<file path="src/rtl/ifs1p3_deser_align_if.sv">
// Bus bundle for the serial-in / parallel-out receive aligner.
// The pad side drives D/SP/ALIGN_REQ; the aligner returns the word and status.
interface ifs1p3_deser_align_if #(
  parameter int unsigned WIDTH = 8
);
  localparam int unsigned SCW = $clog2(WIDTH);

  logic             D;
  logic             SP;
  logic             ALIGN_REQ;
  logic [WIDTH-1:0] Q;
  logic             QVALID;
  logic             LOCKED;
  logic             ERR;
  logic [SCW-1:0]   SLIP_CNT;

  modport master (
    output D, SP, ALIGN_REQ,
    input  Q, QVALID, LOCKED, ERR, SLIP_CNT
  );

  modport slave (
    input  D, SP, ALIGN_REQ,
    output Q, QVALID, LOCKED, ERR, SLIP_CNT
  );
endinterface

</file>
<file path="src/rtl/ifs1p3_deser_align.sv">
// Serial-to-parallel receive aligner: MSB-first deserialiser that bit-slips its
// word boundary until ALIGN_PAT is seen LOCK_CNT times in a row.
module ifs1p3_deser_align #(
  parameter int unsigned      WIDTH     = 8,
  parameter logic [WIDTH-1:0] ALIGN_PAT = 8'hA5,
  parameter int unsigned      LOCK_CNT  = 4,
  parameter                   GSR       = "ENABLED"
) (
  input  logic                 SCLK,
  input  logic                 SRN,
  ifs1p3_deser_align_if.slave  bus
);
  localparam int unsigned SCW = $clog2(WIDTH);
  localparam int unsigned MCW = $clog2(LOCK_CNT + 1);
  localparam bit          GSR_EN = (GSR == "ENABLED");

  localparam logic [1:0] ST_IDLE    = 2'd0;
  localparam logic [1:0] ST_HUNT    = 2'd1;
  localparam logic [1:0] ST_CONFIRM = 2'd2;
  localparam logic [1:0] ST_LOCKED  = 2'd3;

  // The device global set/reset net is inactive (high) outside the device library.
  logic gsr_net_s;
  logic rst_n_s;
  assign gsr_net_s = 1'b1;
  assign rst_n_s   = GSR_EN ? (SRN & gsr_net_s) : SRN;

  logic [WIDTH-2:0] sr_q, sr_d;
  logic [SCW-1:0]   bc_q, bc_d;
  logic [MCW-1:0]   mc_q, mc_d;
  logic [SCW-1:0]   slip_cnt_q, slip_cnt_d;
  logic             slip_pend_q, slip_pend_d;
  logic             err_q, err_d;
  logic [WIDTH-1:0] q_q, q_d;
  logic             qvalid_q, qvalid_d;
  logic             locked_q, locked_d;
  logic [1:0]       state_q, state_d;

  logic [WIDTH-1:0] word_s;
  logic             done_s;
  logic             match_s;
  logic             do_slip_s;
  logic [MCW-1:0]   mc_inc_s;

  // Next-state logic: shift/count, word completion, alignment FSM and slip bookkeeping.
  always_comb begin
    sr_d        = sr_q;
    bc_d        = bc_q;
    mc_d        = mc_q;
    slip_cnt_d  = slip_cnt_q;
    slip_pend_d = slip_pend_q;
    err_d       = err_q;
    q_d         = q_q;
    qvalid_d    = 1'b0;
    state_d     = state_q;
    do_slip_s   = 1'b0;
    word_s      = {sr_q, bus.D};
    match_s     = (word_s == ALIGN_PAT);
    mc_inc_s    = mc_q + MCW'(1);
    done_s      = bus.SP && !slip_pend_q && (bc_q == SCW'(WIDTH - 1));

    // A pending slip consumes one extra beat with the bit counter parked at 0.
    if (bus.SP) begin
      sr_d = word_s[WIDTH-2:0];
      if (slip_pend_q) begin
        bc_d        = '0;
        slip_pend_d = 1'b0;
      end else if (done_s) begin
        bc_d = '0;
      end else begin
        bc_d = bc_q + SCW'(1);
      end
    end else begin
      sr_d = sr_q;
    end

    if (bus.ALIGN_REQ) begin
      state_d    = ST_HUNT;
      slip_cnt_d = '0;
      mc_d       = '0;
      err_d      = 1'b0;
      if (done_s) begin
        q_d = word_s;
      end else begin
        q_d = q_q;
      end
    end else if (done_s) begin
      q_d = word_s;
      case (state_q)
        ST_IDLE:   qvalid_d = 1'b1;
        ST_LOCKED: qvalid_d = 1'b1;
        ST_HUNT: begin
          if (match_s) begin
            mc_d    = MCW'(1);
            state_d = (LOCK_CNT == 1) ? ST_LOCKED : ST_CONFIRM;
          end else begin
            do_slip_s = 1'b1;
          end
        end
        ST_CONFIRM: begin
          if (match_s) begin
            mc_d    = mc_inc_s;
            state_d = (mc_inc_s == MCW'(LOCK_CNT)) ? ST_LOCKED : ST_CONFIRM;
          end else begin
            mc_d      = '0;
            state_d   = ST_HUNT;
            do_slip_s = 1'b1;
          end
        end
        default: state_d = ST_IDLE;
      endcase
    end else begin
      state_d = state_q;
    end

    // SLIP_CNT wraps modulo WIDTH; a full lap without a match is an error.
    if (do_slip_s) begin
      slip_pend_d = 1'b1;
      if (slip_cnt_q == SCW'(WIDTH - 1)) begin
        slip_cnt_d = '0;
        err_d      = 1'b1;
      end else begin
        slip_cnt_d = slip_cnt_q + SCW'(1);
      end
    end else begin
      slip_pend_d = slip_pend_d;
    end

    locked_d = (state_d == ST_LOCKED);
  end

  // State and output registers.
  always_ff @(posedge SCLK or negedge rst_n_s) begin
    if (!rst_n_s) begin
      sr_q        <= '0;
      bc_q        <= '0;
      mc_q        <= '0;
      slip_cnt_q  <= '0;
      slip_pend_q <= 1'b0;
      err_q       <= 1'b0;
      q_q         <= '0;
      qvalid_q    <= 1'b0;
      locked_q    <= 1'b0;
      state_q     <= ST_IDLE;
    end else begin
      sr_q        <= sr_d;
      bc_q        <= bc_d;
      mc_q        <= mc_d;
      slip_cnt_q  <= slip_cnt_d;
      slip_pend_q <= slip_pend_d;
      err_q       <= err_d;
      q_q         <= q_d;
      qvalid_q    <= qvalid_d;
      locked_q    <= locked_d;
      state_q     <= state_d;
    end
  end

  assign bus.Q        = q_q;
  assign bus.QVALID   = qvalid_q;
  assign bus.LOCKED   = locked_q;
  assign bus.ERR      = err_q;
  assign bus.SLIP_CNT = slip_cnt_q;
endmodule

</file>
<file path="src/flat_wrapper.sv">
// flat-port wrapper written by rule: the top's interface ports become plain ports
module ifs1p3_deser_align_flat 
#(
  parameter int unsigned      WIDTH     = 8,
  parameter logic [WIDTH-1:0] ALIGN_PAT = 8'hA5,
  parameter int unsigned      LOCK_CNT  = 4,
  parameter                   GSR       = "       "
)
  (SCLK, SRN, bus_D, bus_SP, bus_ALIGN_REQ, bus_Q, bus_QVALID, bus_LOCKED, bus_ERR, bus_SLIP_CNT);
  ifs1p3_deser_align_if #(.WIDTH(WIDTH)) bus_i ();
  input  logic SCLK;
  input  logic SRN;
  input wire logic [$bits(bus_i.D)-1:0] bus_D;
  input wire logic [$bits(bus_i.SP)-1:0] bus_SP;
  input wire logic [$bits(bus_i.ALIGN_REQ)-1:0] bus_ALIGN_REQ;
  output wire logic [$bits(bus_i.Q)-1:0] bus_Q;
  output wire logic [$bits(bus_i.QVALID)-1:0] bus_QVALID;
  output wire logic [$bits(bus_i.LOCKED)-1:0] bus_LOCKED;
  output wire logic [$bits(bus_i.ERR)-1:0] bus_ERR;
  output wire logic [$bits(bus_i.SLIP_CNT)-1:0] bus_SLIP_CNT;
  assign bus_i.D = bus_D;
  assign bus_i.SP = bus_SP;
  assign bus_i.ALIGN_REQ = bus_ALIGN_REQ;
  assign bus_Q = bus_i.Q;
  assign bus_QVALID = bus_i.QVALID;
  assign bus_LOCKED = bus_i.LOCKED;
  assign bus_ERR = bus_i.ERR;
  assign bus_SLIP_CNT = bus_i.SLIP_CNT;
  ifs1p3_deser_align #(.WIDTH(WIDTH), .ALIGN_PAT(ALIGN_PAT), .LOCK_CNT(LOCK_CNT), .GSR(GSR)) u_core (.SCLK(SCLK), .SRN(SRN), .bus(bus_i));
endmodule
</file>
<file path="config.mk">
export PLATFORM = asap7
export DESIGN_NAME = ifs1p3_deser_align_flat
export DESIGN_NICKNAME = d
export VERILOG_FILES = /design/src/rtl/ifs1p3_deser_align_if.sv /design/src/rtl/ifs1p3_deser_align.sv /design/src/flat_wrapper.sv
export SDC_FILE = /design/constraint.sdc
export NUM_CORES = 1
export LEC_CHECK = 0
export BUFFER_PORTS_ARGS = -buffer_cell BUFx2_ASAP7_75t_R
export CORE_MARGIN = 3
export CORE_UTILIZATION = 55
export CORNER = TC
export CTS_CLUSTER_SIZE = 25
export DETAILED_ROUTE_END_ITERATION = 10
export PLACE_DENSITY = 0.82
export SETUP_SLACK_MARGIN = 5.0
export SYNTH_ARGS = -nofsm -noshare
export SYNTH_HDL_FRONTEND = slang
export SYNTH_SLANG_ARGS = --single-unit
</file>
<file path="constraint.sdc">
# times in ps, capacitances in fF
create_clock -name SCLK -period 535 [get_ports SCLK]
set_input_delay 53.5 -clock SCLK [delete_from_list [all_inputs] [get_ports SCLK]]
set_output_delay 53.5 -clock SCLK [all_outputs]
set_load 1 [all_outputs]
</file>
Word-level counts from Yosys, hierarchy flattened:

Index checks and enable logic that the tools add are counted.
W data, S select, Z words.

* flip-flop bits (word level): 30
* input bits: 5
* output and inout bits: 14
* word-level logic and storage cells: 61

* add/subtract/negate cells: 3
* equal/unequal tests: 9
* muxes and demuxes: 28
* reductions and logical operators: 11

Operators by type and width (number)
* $mux W3: 9
* $mux W1: 13
* $add A3 B1 Y3 const B: 3
* $eq A3 B3 Y1 const B: 3
* $eq A8 B8 Y1 const B: 1
* $mux W2: 4
* $eq A2 B2 Y1 const B: 3
* $pmux W3 S2: 1
* $reduce_bool A2 Y1: 3
* $pmux W2 S2: 1
* $reduce_or A2 Y1: 2
* $ne A3 B2 Y1 const B: 1
* $reduce_and A3 Y1: 1
* $reduce_bool A3 Y1: 1
* $eq A2 B1 Y1 const B: 1
* $logic_and A1 B1 Y1: 2
* $logic_not A2 Y1: 1
* $logic_not A1 Y1: 1

Depth between registers and ports, before layout:

Gate-level depths: netlist of the first run.

* depth after elaboration: 8
* depth in mapped cells: 6
* gate-level depth less buffers: 5

Worst setup path after synthesis of the first run:

Ideal clock, no wire load.

* path type: reg-to-reg
* from: register u_core.state_q[1]
* to: register u_core.err_q (netlist: u_core.bus.ERR)
* setup time: 25.4 ps
* arrival time: 241.4 ps
* data required time: 509.6 ps
* setup slack: 268.2 ps
* cell stages (with the launch flop): 6
* path buffers: 0
* clock period less this slack: 266.8 ps
* cell sequence: DFFASRHQNx1 > XNOR2x1 > OR5x1 > AO211x2 > OR3x1 > AOI21x1

* longest elaborated chain between the ends: 6
* elaborated cells between the ends (all ways): 7
* classes of those cells: eq/ne (2); mux (4); reduce/logical (1)

Ends and longest elaborated chain
* start, declared: line ifs1p3_deser_align.sv:37 `logic [1:0] state_q, state_d;`
* start signal, assigned: line ifs1p3_deser_align.sv:155 `state_q <= state_d;`
* $eq A2 B1 Y1 or $eq A2 B2 Y1 (tied branches): line ifs1p3_deser_align.sv:89 `case (state_q)`
* $reduce_or A2 Y1 (no line) (*)
* $mux W1 (*)
* $mux W1 (*): line ifs1p3_deser_align.sv:87 `end else if (done_s) begin`
* $mux W1 (*): line ifs1p3_deser_align.sv:77 `if (bus.ALIGN_REQ) begin`
* $mux W1 (*): line ifs1p3_deser_align.sv:117 `if (do_slip_s) begin`
* net u_core.err_d: line ifs1p3_deser_align.sv:33 `logic err_q, err_d;`
* end signal, assigned: line ifs1p3_deser_align.sv:151 `err_q <= err_d;`
* end, declared: line ifs1p3_deser_align.sv:33

Mark *: on every way through the listed nets, which the timed path passes. The rest lies on a longest branch.
A chain may end at the register's enable or synchronous reset.

Final worst setup path of the first run:

* from: register u_core.slip_pend_q
* to: register u_core.state_q[0]

* longest elaborated chain between the ends: 5

Ends and longest elaborated chain
* start, declared: line ifs1p3_deser_align.sv:32 `logic slip_pend_q, slip_pend_d;`
* start signal, assigned: line ifs1p3_deser_align.sv:150 `slip_pend_q <= slip_pend_d;`
* $logic_not A1 Y1: line ifs1p3_deser_align.sv:60 `done_s = bus.SP && !slip_pend_q && (bc_q == SCW'(WIDTH - 1));`
* $logic_and A1 B1 Y1 (2 in a row): line ifs1p3_deser_align.sv:60
* $mux W2: line ifs1p3_deser_align.sv:87
* $mux W2: line ifs1p3_deser_align.sv:77
* net u_core.state_d[0]: line ifs1p3_deser_align.sv:37

The timed path passes the listed nets, and every way through them passes these cells.

==> results of run 1 <==
synth_stat cells (all sizes together) (3+ instances only):
master / instances
DFFASRHQN: 30
INV: 24
NAND2: 18
OA21: 17
AND3: 6
BUF: 6
AND2: 5
AO21: 5
NOR2: 4
OAI21: 4
AND4: 3
AOI21: 3
OR3: 3
through the flow:
stage | std cells | hold slack (ps) | setup slack [ps] | utilization [%] | instance area, µm²
after floorplan | 172 | 32.3 | 268 | - | 22.7
after global placement | 228 | 58.4 | 216 | 67.2 | 24.8
after detailed placement | 228 | 59.3 | 211 | 67.2 | 24.8
after CTS | 235 | 22.4 | 236 | 68.6 | 25.3
after global routing | 235 | 18.7 | 226 | 68.6 | 25.3
final | 235 | 21.6 | 235 | 68.6 | 25.3
sequential cells by signal, indices dropped and copies added (netlist names):
signal / flops
u_core.bc_q: 3
u_core.bus.ERR: 1
u_core.bus.LOCKED: 1
u_core.bus.Q: 8
u_core.bus.QVALID: 1
u_core.bus.SLIP_CNT: 3
u_core.mc_q: 3
u_core.slip_pend_q: 1
u_core.sr_q: 7
u_core.state_q: 2
final timing paths:
kind	from	endpoint	slack [ps]	cells past startpoint
max in group asynchronous	SRN	u_core.sr_q[5]	484	1
worst min register to register	u_core.bus.ERR	u_core.bus.ERR	58	1
worst max-delay path	u_core.slip_pend_q	u_core.state_q[0]	235	5
worst min-delay path	SRN	u_core.mc_q[0]	22	1
min in group SCLK	bus_ALIGN_REQ	u_core.bus.ERR	23	2
worst max register to register	u_core.slip_pend_q	u_core.state_q[0]	235	5
routing by layer:
layer,track usage (%),share of wire [%]
M3,6.44,50
M7,0,0
M4,1.59,11
M2,6.78,34
M5,1.41,5.1
M6,0,0
cell type report:
| class | count | area share (%) |
|---|---|---|
| Clock buffer | 7 | 2.02 |
| Inverter | 24 | 4.15 |
| Multi-Input combinational cell | 82 | 33.4 |
| Sequential cell | 30 | 45.0 |
| Tap cell | 44 | 5.07 |
| Tie cell | 30 | 5.19 |
| Timing Repair Buffer | 18 | 5.19 |
power breakdown:
part / switching (mW) / internal (mW) / total [mW] / leakage (nW)
Sequential: 0.0152 / 0.0768 / 0.0920 / 5.17
Combinational: 0.0305 / 0.0335 / 0.0640 / 10.2
Clock: 0.0204 / 0.0131 / 0.0336 / 0.477
logic make-up after synthesis:
kind of cell    share of synthesized area (%)
xor+xnor                                0.815
simple gates                             18.8
compound gates                           19.8
flops                                    53.0
buf+inv                                  7.40
other cells                             0.204
placed cells by master (no fill, tap or decap):
| cell type | n |
|---|---|
| OA21x2 | 17 |
| OR2x2 | 1 |
| NOR3x1 | 1 |
| INVx1 | 24 |
| OR5x1 | 1 |
| AO221x1 | 1 |
| TIEHIx1 | 30 |
| AOI21x1 | 3 |
| AO21x1 | 5 |
| NOR2x1 | 4 |
| AND3x1 | 5 |
| DFFASRHQNx1 | 30 |
| AND3x2 | 1 |
| NAND2x1 | 18 |
| AO32x1 | 1 |
| OAI21x1 | 4 |
| XNOR2x1 | 1 |
| OAI22x1 | 1 |
| OR3x1 | 3 |
| AOI211x1 | 2 |
| AO211x2 | 1 |
| AOI22x1 | 1 |
| OR4x1 | 2 |
| OA211x2 | 1 |
| AND4x1 | 3 |
| BUFx2 | 25 |
| AND2x2 | 5 |
==> run metrics, run 1 <==
max-cap check violation count=0; first-pass GRT wire length=633 µm; gr usage total=3.32%; asr flop ratio synth=100%; skew final=3.89 ps; Synth cell types=29; DR vias/cell=6.08; CTS tree=built; sequential share of the synthesized area=53.0%; Routed Antenna Nets=0; RSZ-0062 raised after global routing=false; # hold bufs at CTS=0; post-route minimum period=300 ps; # resized after CTS=0; Power Dens Cells=7490 mW/mm²; Bufs and invs on worst path=0; Reg area=11.4 µm²; Reg clk slew, reported paths=26 ps; status=completed; critical path data required time=568 ps; Mapped Area=21.5 µm²; RD Place Congestion=0.484; Setup-failing EPs final=0; top-area cell type share of the netlist area=53.0%; DRT iter0 DRCs=55; P_leak=15.8 nW; core area=36.9 µm²; global route total overflow=0; Final Max Slew Viols=0; Mapped Cells=143; Max-slew headroom=59.8%; CP top delay family=simple AND/OR/NAND/NOR gates; ant diodes=0; largest net degree at the start of global routing=31; Num CTS Buffers=5; M4 routed WL=42 µm; setup TNS=0 ps; yosys warns=1; post-synth top area cell=DFFASRHQNx1; clock sink count=30; fraction of layout cells with a size suffix above 1=26.7%; DRT Pass-1 Iters=2; WP data arrival=334 ps; setup bufs post-CTS=0; crit path max fanout=11; Worst-Margin Slew=129 ps; Vias=1428; vias in the first global route=1312; Tightest Hold Check Type=input port to async pin; I/O Pins=19; die width=12.2 µm; Pwr Total=190 µW; peak supply drop=1.69 mV; chip height=12.2 µm; Final nets=196; I/O Buffers=18; DP Wirelength=300 µm; most used cell, CP=OR4x1; M2 wire length=133 µm; WS Path Type=flop to flop; Synth Flop Type=DFFASRHQNx1; clock buffer depth=2; crit-path cells=NAND2x1 -> OR4x1 -> OR4x1 -> AOI22x1 -> OR2x2; Fin. Hold Viols=0; Avg Cell Area, Syn=0.150 µm²; Starting Density=58.2%; Layout fillers=190; DR WL/cell=1.66 µm; P&R area growth vs syn=17.9%; CP Launch Type=flop; CP max-delay cell=OR4x1; Rows=22; CP max stage delay=77 ps; Root Buffer=BUFx2; Fmax achieved=3.33 GHz; Die Area=150 µm²; worst skew pair latency=50 ps; H-tree depth=2; Setup crit end kind=flop; fin crit share=56.2%; final wirelength=391 µm; Yosys reg bits=30; largest cells by area after synthesis=DFFASRHQNx1 (53%), OA21x2 (8.1%), NAND2x1 (7.3%), INVx1 (4.9%), OAI21x1 (2.2%); # DRC=0; WL M3=194 µm; area occupied by multi-input gates=8.46 µm²
Note: power is estimated with default switching activity, not from simulation.
==> inputs of run 2 (changes only) <==
--- a/config.mk
+++ b/config.mk
@@ -5,6 +5,7 @@
 export SDC_FILE = /design/constraint.sdc
 export NUM_CORES = 1
 export LEC_CHECK = 0
+export ABC_AREA = 1
 export BUFFER_PORTS_ARGS = -buffer_cell BUFx2_ASAP7_75t_R
 export CORE_MARGIN = 3
 export CORE_UTILIZATION = 55
==> constraint.sdc (replaced) <==
# times in ps, capacitances in fF
create_clock -name SCLK -period 310 [get_ports SCLK]
set_input_delay 31 -clock SCLK [delete_from_list [all_inputs] [get_ports SCLK]]
set_output_delay 31 -clock SCLK [all_outputs]
set_load 1 [all_outputs]
==> run 2 against run 1 <==
  * Clock power rose by 150%
  * Final cell count rose by 20%
  * Combinational power rose by 100%
  * Maximum frequency rose by 17%
  * Area after synthesis rose by 17%
  * Critical endpoint unchanged
  * Global-route usage fell by 0.21 points
  * Power rose by 95%
==> run metrics, run 2 <==
Setup crit end kind=flop (unchanged); Avg Cell Area, Syn=0.140 µm² (was 0.150 µm²); WL M3=201 µm (was 194 µm); number of flip-flops under the largest register name=8 (unchanged); core area=43.4 µm² (was 36.9 µm²); DRT iter0 DRCs=40 (was 55); final wirelength=397 µm (was 391 µm); vias in the first global route=1417 (was 1312); most used cell, CP=NAND2x2 (was OR4x1); Final Max Slew Viols=0 (unchanged); I/O Buffers=18 (unchanged); Worst-Margin Slew=129 ps (about the same); Routed Antenna Nets=0 (unchanged); commonest non-fill, non-tap cell in the layout=NOR2x1; Mapped Cells=180 (was 143); I/O Pins=19 (unchanged); status=completed (unchanged); post-route minimum period=258 ps (was 300 ps); max-cap check violation count=0 (unchanged); DP Wirelength=316 µm (was 300 µm); clock buffer depth=2 (unchanged); fraction of layout cells with a size suffix above 1=22.6% (was 26.7%); top cells by count, synth=NOR2x1 (35), DFFASRHQNx1 (30), INVx1 (29), NAND2x1 (20), AO21x1 (16) (was DFFASRHQNx1 (30), INVx1 (24), NAND2x1 (18), OA21x2 (17)); Die Area=163 µm² (was 150 µm²); Simple-Gate Fraction of Synth Area=29.7% (was 18.8%); Final nets=238 (was 196); clock sink count=30 (unchanged); P&R area growth vs syn=18.3% (was 17.9%); ant diodes=0 (unchanged); Fin. Hold Viols=0 (unchanged); CTS tree=built (unchanged); setup TNS=0 ps (unchanged); Vias=1508 (was 1428); M4 routed WL=27 µm (was 42 µm); Synth cell types=26 (was 29); largest cells by area after synthesis=DFFASRHQNx1 (45%), NOR2x1 (12%), NAND2x1 (7.0%), AO21x1 (5.6%), INVx1 (5.0%) (was DFFASRHQNx1 (53%), OA21x2 (8.1%), NAND2x1 (7.3%), INVx1 (4.9%), OAI21x1 (2.2%)); Top Layer Used=M5 (unchanged); count leader, synth=NOR2x1 (was DFFASRHQNx1); XOR/XNOR Fraction of Synth Area=3.83% (was 0.815%); Synth Flop Type=DFFASRHQNx1 (unchanged); Root Buffer=BUFx2 (unchanged); DR WL/cell=1.41 µm (was 1.66 µm); Design Area, Final=29.7 µm² (was 25.3 µm²); Setup-failing EPs final=0 (unchanged); Mapped Area=25.1 µm² (was 21.5 µm²); Max-slew headroom=59.6% (was 59.8%); # resized after CTS=0 (unchanged); post-synthesis compound-gate area fraction=13.2% (was 19.8%); DR vias/cell=5.35 (was 6.08); largest family of logic cells by synthesized area=simple AND/OR/NAND/NOR gates (was compound AO/OA/AOI/OAI gates); most frequent cells in the layout=NOR2x1 (35), DFFASRHQNx1 (30), TIEHIx1 (30), INVx1 (29), BUFx2 (25) (was DFFASRHQNx1 (30), TIEHIx1 (30), BUFx2 (25), INVx1 (24), NAND2x1 (18)); chip height=12.8 µm (was 12.2 µm); CP Launch Type=flop (unchanged); Rows=24 (was 22); P_leak=18.4 nW (was 15.8 nW); die width=12.8 µm (was 12.2 µm); sequential share of the synthesized area=45.3% (was 53.0%); WS Path Type=flop to flop (unchanged); largest net degree at the start of global routing=31 (unchanged); Yosys reg bits=30 (unchanged); asr flop ratio synth=100% (unchanged); Tightest Hold Check Type=input port to flop (was input port to async pin); placed cell areas=28.8 µm² (was 24.8 µm²); worst skew pair latency=51 ps (was 50 ps); Fmax achieved=3.88 GHz (was 3.33 GHz); RD Place Congestion=0.506 (was 0.484); placed cells=272 (was 228); skew final=4.77 ps (was 3.89 ps); global route total overflow=0 (unchanged); yosys warns=1 (unchanged); DRT Pass-1 Iters=4 (was 2); CP max-delay cell=DFFASRHQNx1 (was OR4x1); Pwr Total=369 µW (was 190 µW); fin cells=282 (was 235); WP data arrival=289 ps (was 334 ps); H-tree depth=2 (unchanged); # DRC=0 (unchanged); RSZ-0062 raised after global routing=false (unchanged); crit path max fanout=20 (was 11); Num CTS Buffers=5 (unchanged); Power Dens Cells=12400 mW/mm² (was 7490 mW/mm²); peak supply drop=2.80 mV (was 1.69 mV); gr usage total=3.11% (was 3.32%); crit-path cells=NOR2x1 -> NAND2x2 -> NOR2x2 -> AO21x2 -> NAND2x2 -> NAND2x1 (was NAND2x1 -> OR4x1 -> OR4x1 -> AOI22x1 -> OR2x2); first-pass GRT wire length=654 µm (was 633 µm); Reg clk slew, reported paths=29 ps (was 26 ps); M2 wire length=158 µm (was 133 µm); Starting Density=57.9% (was 58.2%); CP max stage delay=84 ps (was 77 ps); fin crit share=83.1% (was 56.2%); top-area cell type share of the netlist area=45.3% (was 53.0%); post-synthesis adder-cell area fraction=0% (unchanged); post-synth top area cell=DFFASRHQNx1 (unchanged); critical path data required time=341 ps (was 568 ps)
-- run 2: cell types whose count changed in the layout (fill, tap and decap cells not counted), sizes merged, moves of 4 or more --
| cell | before | now |
|---|---|---|
| AO21 | 5 | 17 |
| OA21 | 17 | 2 |
| NAND2 | 18 | 24 |
| INV | 24 | 34 |
| NOR2 | 4 | 38 |
| AND3 | 6 | 1 |
| XOR2 | 0 | 4 |
-- run 2: area by class of cell --
cell class              instances  area, µm²
tie cells                      30       1.31
repair buffers                 21       1.55
well taps                      48       1.40
flip-flops and latches         30       11.4
clock buffers                   7      0.744
inverters                      33       1.53
fillers                       259       13.7
multi-input cells             112       11.7
clock inverters                 1     0.0875
-- run 2: worst max-delay path, delay by kind of cell (launching register included) --
family,cells,cell delay [ps]
AO/OA/AOI/OAI,1,35
flip-flops,1,84
AND/OR/NAND/NOR,5,118
-- run 2: worst paths after layout --
kind	from	endpoint	slack [ps]	cells after the start
setup / recovery	u_core.bc_q[1]	u_core.state_q[0]	52	6
hold / removal	bus_ALIGN_REQ	u_core.mc_q[2]	12	4
setup reg to reg	u_core.bc_q[1]	u_core.state_q[0]	52	6
hold reg to reg	u_core.slip_pend_q	u_core.slip_pend_q	66	1
max in group asynchronous	SRN	u_core.bus.SLIP_CNT[1]	268	2
min in group asynchronous	SRN	u_core.bus.Q[7]	12	2
-- run 2: power breakdown --
part           leakage [nW]  internal (mW)  switching, mW  total (mW)
registers              4.86          0.129         0.0285       0.157
clock network         0.989         0.0421         0.0412      0.0832
logic                  12.6         0.0605         0.0681       0.129
total                  18.4          0.231          0.138       0.369
-- run 2: kinds of logic (layout without fill, tap and decap cells) --
family                    after synthesis  after routing
DFF                                    30             30
and+or+nand+nor                        74             74
AOI/OAI and AO/OA                      32             32
buffers and inverters                  37             62
other                                   1             30
xor gates and xnor gates                6              6
-- run 2: timing repair --
action	4_1_cts	5_1_grt
hold buffers	1	1
setup buffers	0	0
endpoints found under the hold margin	23	2
-- run 2: layer usage --
metal,vias to the layer above,global-route usage [%]
M2,814,6.78
M3,54,5.94
M7,-,0
M4,20,1.16
M1,620,-
M5,0,1.30
M6,0,0
-- run 2: per-stage QoR --
step / hold slack (ps) / util [%] / setup slack (ps)
after floorplan: 9.84 / - / 77.6
after CTS: 1.21 / 68.3 / 52.5
after global routing: 9.90 / 68.5 / 42.1
after global placement: 58.0 / 66.3 / 56.2
after detailed placement: 58.0 / 66.3 / 52.5
final: 11.5 / 68.5 / 52.3
==> inputs of run 3 (changes only) <==
==> constraint.sdc (replaced) <==
# times in ps, capacitances in fF
create_clock -name SCLK -period 270 [get_ports SCLK]
set_input_delay 27 -clock SCLK [delete_from_list [all_inputs] [get_ports SCLK]]
set_output_delay 27 -clock SCLK [all_outputs]
set_load 1 [all_outputs]
==> run 3 against run 2 <==
  * Via count rose by 2.3%
  * Worst hold slack got worse by 1.7 ps
  * First-iteration DRC count rose by 20%
  * Worst setup slack got worse by 21 ps
  * Combinational power rose by 21%
  * Critical path type unchanged
  * Critical endpoint is now u_core.bus.ERR
  * Highest routed layer unchanged
==> run metrics, run 3 (synthesis results as in run 2) <==
Design Area, Final=30.0 µm² (was 29.7 µm²); most frequent cells in the layout=NOR2x1 (35), DFFASRHQNx1 (30), TIEHIx1 (30), INVx1 (29), BUFx2 (26) (was NOR2x1 (35), DFFASRHQNx1 (30), TIEHIx1 (30), INVx1 (29), BUFx2 (25)); chip height=12.8 µm (unchanged); I/O Buffers=18 (unchanged); Clk network pwr share=21.8% (was 22.6%); Final nets=241 (was 238); Fmax achieved=4.19 GHz (was 3.88 GHz); most used cell, CP=NOR2x1 (was NAND2x2); crit-path cells=INVx1 -> NOR2x1 -> NAND2x1 -> NOR2x1 -> NOR2x2 -> NAND2x2 -> OAI21x1 (was NOR2x1 -> NAND2x2 -> NOR2x2 -> AO21x2 -> NAND2x2 -> NAND2x1); Setup crit end kind=flop (unchanged); Num CTS Buffers=5 (unchanged); Pwr Total=427 µW (was 369 µW); Comb pwr share=36.7% (was 34.8%); setup bufs post-CTS=0 (unchanged); Bufs and invs on worst path=1 (was 0); worst hold slack=9.79 ps (was 11.5 ps); max-cap check violation count=0 (unchanged); I/O Pins=19 (unchanged); placed cell areas=29.1 µm² (was 28.8 µm²); post-route minimum period=239 ps (was 258 ps); CP Launch Type=flop (unchanged); Root Buffer=BUFx2 (unchanged); DP Wirelength=306 µm (was 316 µm); dpl ws=34.5 ps (was 52.5 ps); Rows=24 (unchanged); vias in the first global route=1370 (was 1417); DR vias/cell=5.41 (was 5.35); CP top delay family=simple AND/OR/NAND/NOR gates (unchanged); # DRC=0 (unchanged); commonest non-fill, non-tap cell in the layout=NOR2x1 (unchanged); crit path max fanout=4 (was 20); die width=12.8 µm (unchanged); worst skew pair latency=50 ps (was 51 ps); Starting Density=57.9% (unchanged); DRT iter0 DRCs=48 (was 40); P&R area growth vs syn=19.6% (was 18.3%); Fin. Hold Viols=0 (unchanged); gr usage total=3.08% (was 3.11%); Routed Antenna Nets=0 (unchanged); status=completed (unchanged); setup TNS=0 ps (unchanged); DR WL/cell=1.37 µm (was 1.41 µm); cell-internal power=272 µW (was 231 µW); clock buffer depth=2 (unchanged); WP data arrival=270 ps (was 289 ps); Net Sw Frac=36.2% (was 37.3%); RSZ-0062 raised after global routing=false (unchanged); Reg clk slew, reported paths=29 ps (about the same); RD Place Congestion=0.489 (was 0.506); Seq pwr share=41.5% (was 42.6%); Die Area=163 µm² (unchanged); Worst-Margin Slew=130 ps (was 129 ps); CP max stage delay=79 ps (was 84 ps); first-pass GRT wire length=647 µm (was 654 µm); global route total overflow=0 (unchanged); # hold bufs at CTS=1 (unchanged); critical path data required time=301 ps (was 341 ps); H-tree depth=2 (unchanged); P_leak=19.0 nW (was 18.4 nW); fraction of layout cells with a size suffix above 1=23.6% (was 22.6%); fin crit share=88.3% (was 83.1%); CTS tree=built (unchanged); ant diodes=0 (unchanged); DRT Pass-1 Iters=3 (was 4); Final Max Slew Viols=0 (unchanged); Tightest Hold Check Type=input port to async pin (was input port to flop); largest net degree at the start of global routing=31 (unchanged); clock sink count=30 (unchanged); peak supply drop=2.73 mV (was 2.80 mV); Vias=1543 (was 1508); skew final=4.73 ps (was 4.77 ps); Setup-failing EPs final=0 (unchanged); core area=43.4 µm² (unchanged); final wirelength=391 µm (was 397 µm); Max-slew headroom=59.5% (was 59.6%); CP max-delay cell=DFFASRHQNx1 (unchanged); final worst slack=31.5 ps (was 52.3 ps); WS Path Type=flop to flop (unchanged); Sw Pwr=154 µW (was 138 µW); Power Dens Cells=14200 mW/mm² (was 12400 mW/mm²); number of flip-flops under the largest register name=8 (unchanged); # resized after CTS=0 (unchanged)
-- run 3: cell count changes in the layout (fill, tap and decap cells not counted), sizes merged --
cell / previous run / this run
BUF: 28 / 32
INV: 34 / 33
-- run 3: power by group through the flow --
stage / clock network [mW] / registers, mW / logic [mW]
after CTS: 0.0941 / 0.177 / 0.159
after floorplan: 0 / 0.180 / 0.116
after global placement: 0 / 0.180 / 0.157
final: 0.0930 / 0.177 / 0.156
after detailed placement: 0 / 0.181 / 0.158
after global routing: 0.0985 / 0.180 / 0.168
-- run 3: area by class of cell --
class,count,area (µm²)
fillers,229,13.4
flip-flops and latches,30,11.4
repair buffers,24,1.87
multi-input cells,112,11.7
inverters,33,1.53
tie cells,30,1.31
well taps,48,1.40
clock buffers,8,0.816
-- run 3: layer usage --
metal	share of wire (%)	vias to the layer above	wire (µm)	track usage [%]
M7	0	-	0	0
M6	0	0	0	0
M5	3.1	0	12	0.958
M4	7.4	21	29	1.38
M3	47	64	184	5.70
M2	42	832	164	7.01
M1	-	626	-	-
-- run 3: final timing paths --
check / startpoint / to / slack [ps] / cells after the start
max reg2reg: u_core.sr_q[3] / u_core.bus.ERR / 31 / 7
max in group asynchronous: SRN / u_core.mc_q[1] / 230 / 2
min: SRN / u_core.bus.Q[7] / 10 / 2
min reg2reg: u_core.slip_pend_q / u_core.slip_pend_q / 66 / 1
min in group SCLK: bus_ALIGN_REQ / u_core.mc_q[1] / 10 / 4
max: u_core.sr_q[3] / u_core.bus.ERR / 31 / 7
-- run 3: stage by stage --
step | cells | util [%]
final | 285 | 69.2
after global placement | 275 | 67.0
after detailed placement | 275 | 67.0
after floorplan | 209 | -
after CTS | 284 | 69.1
after global routing | 285 | 69.2
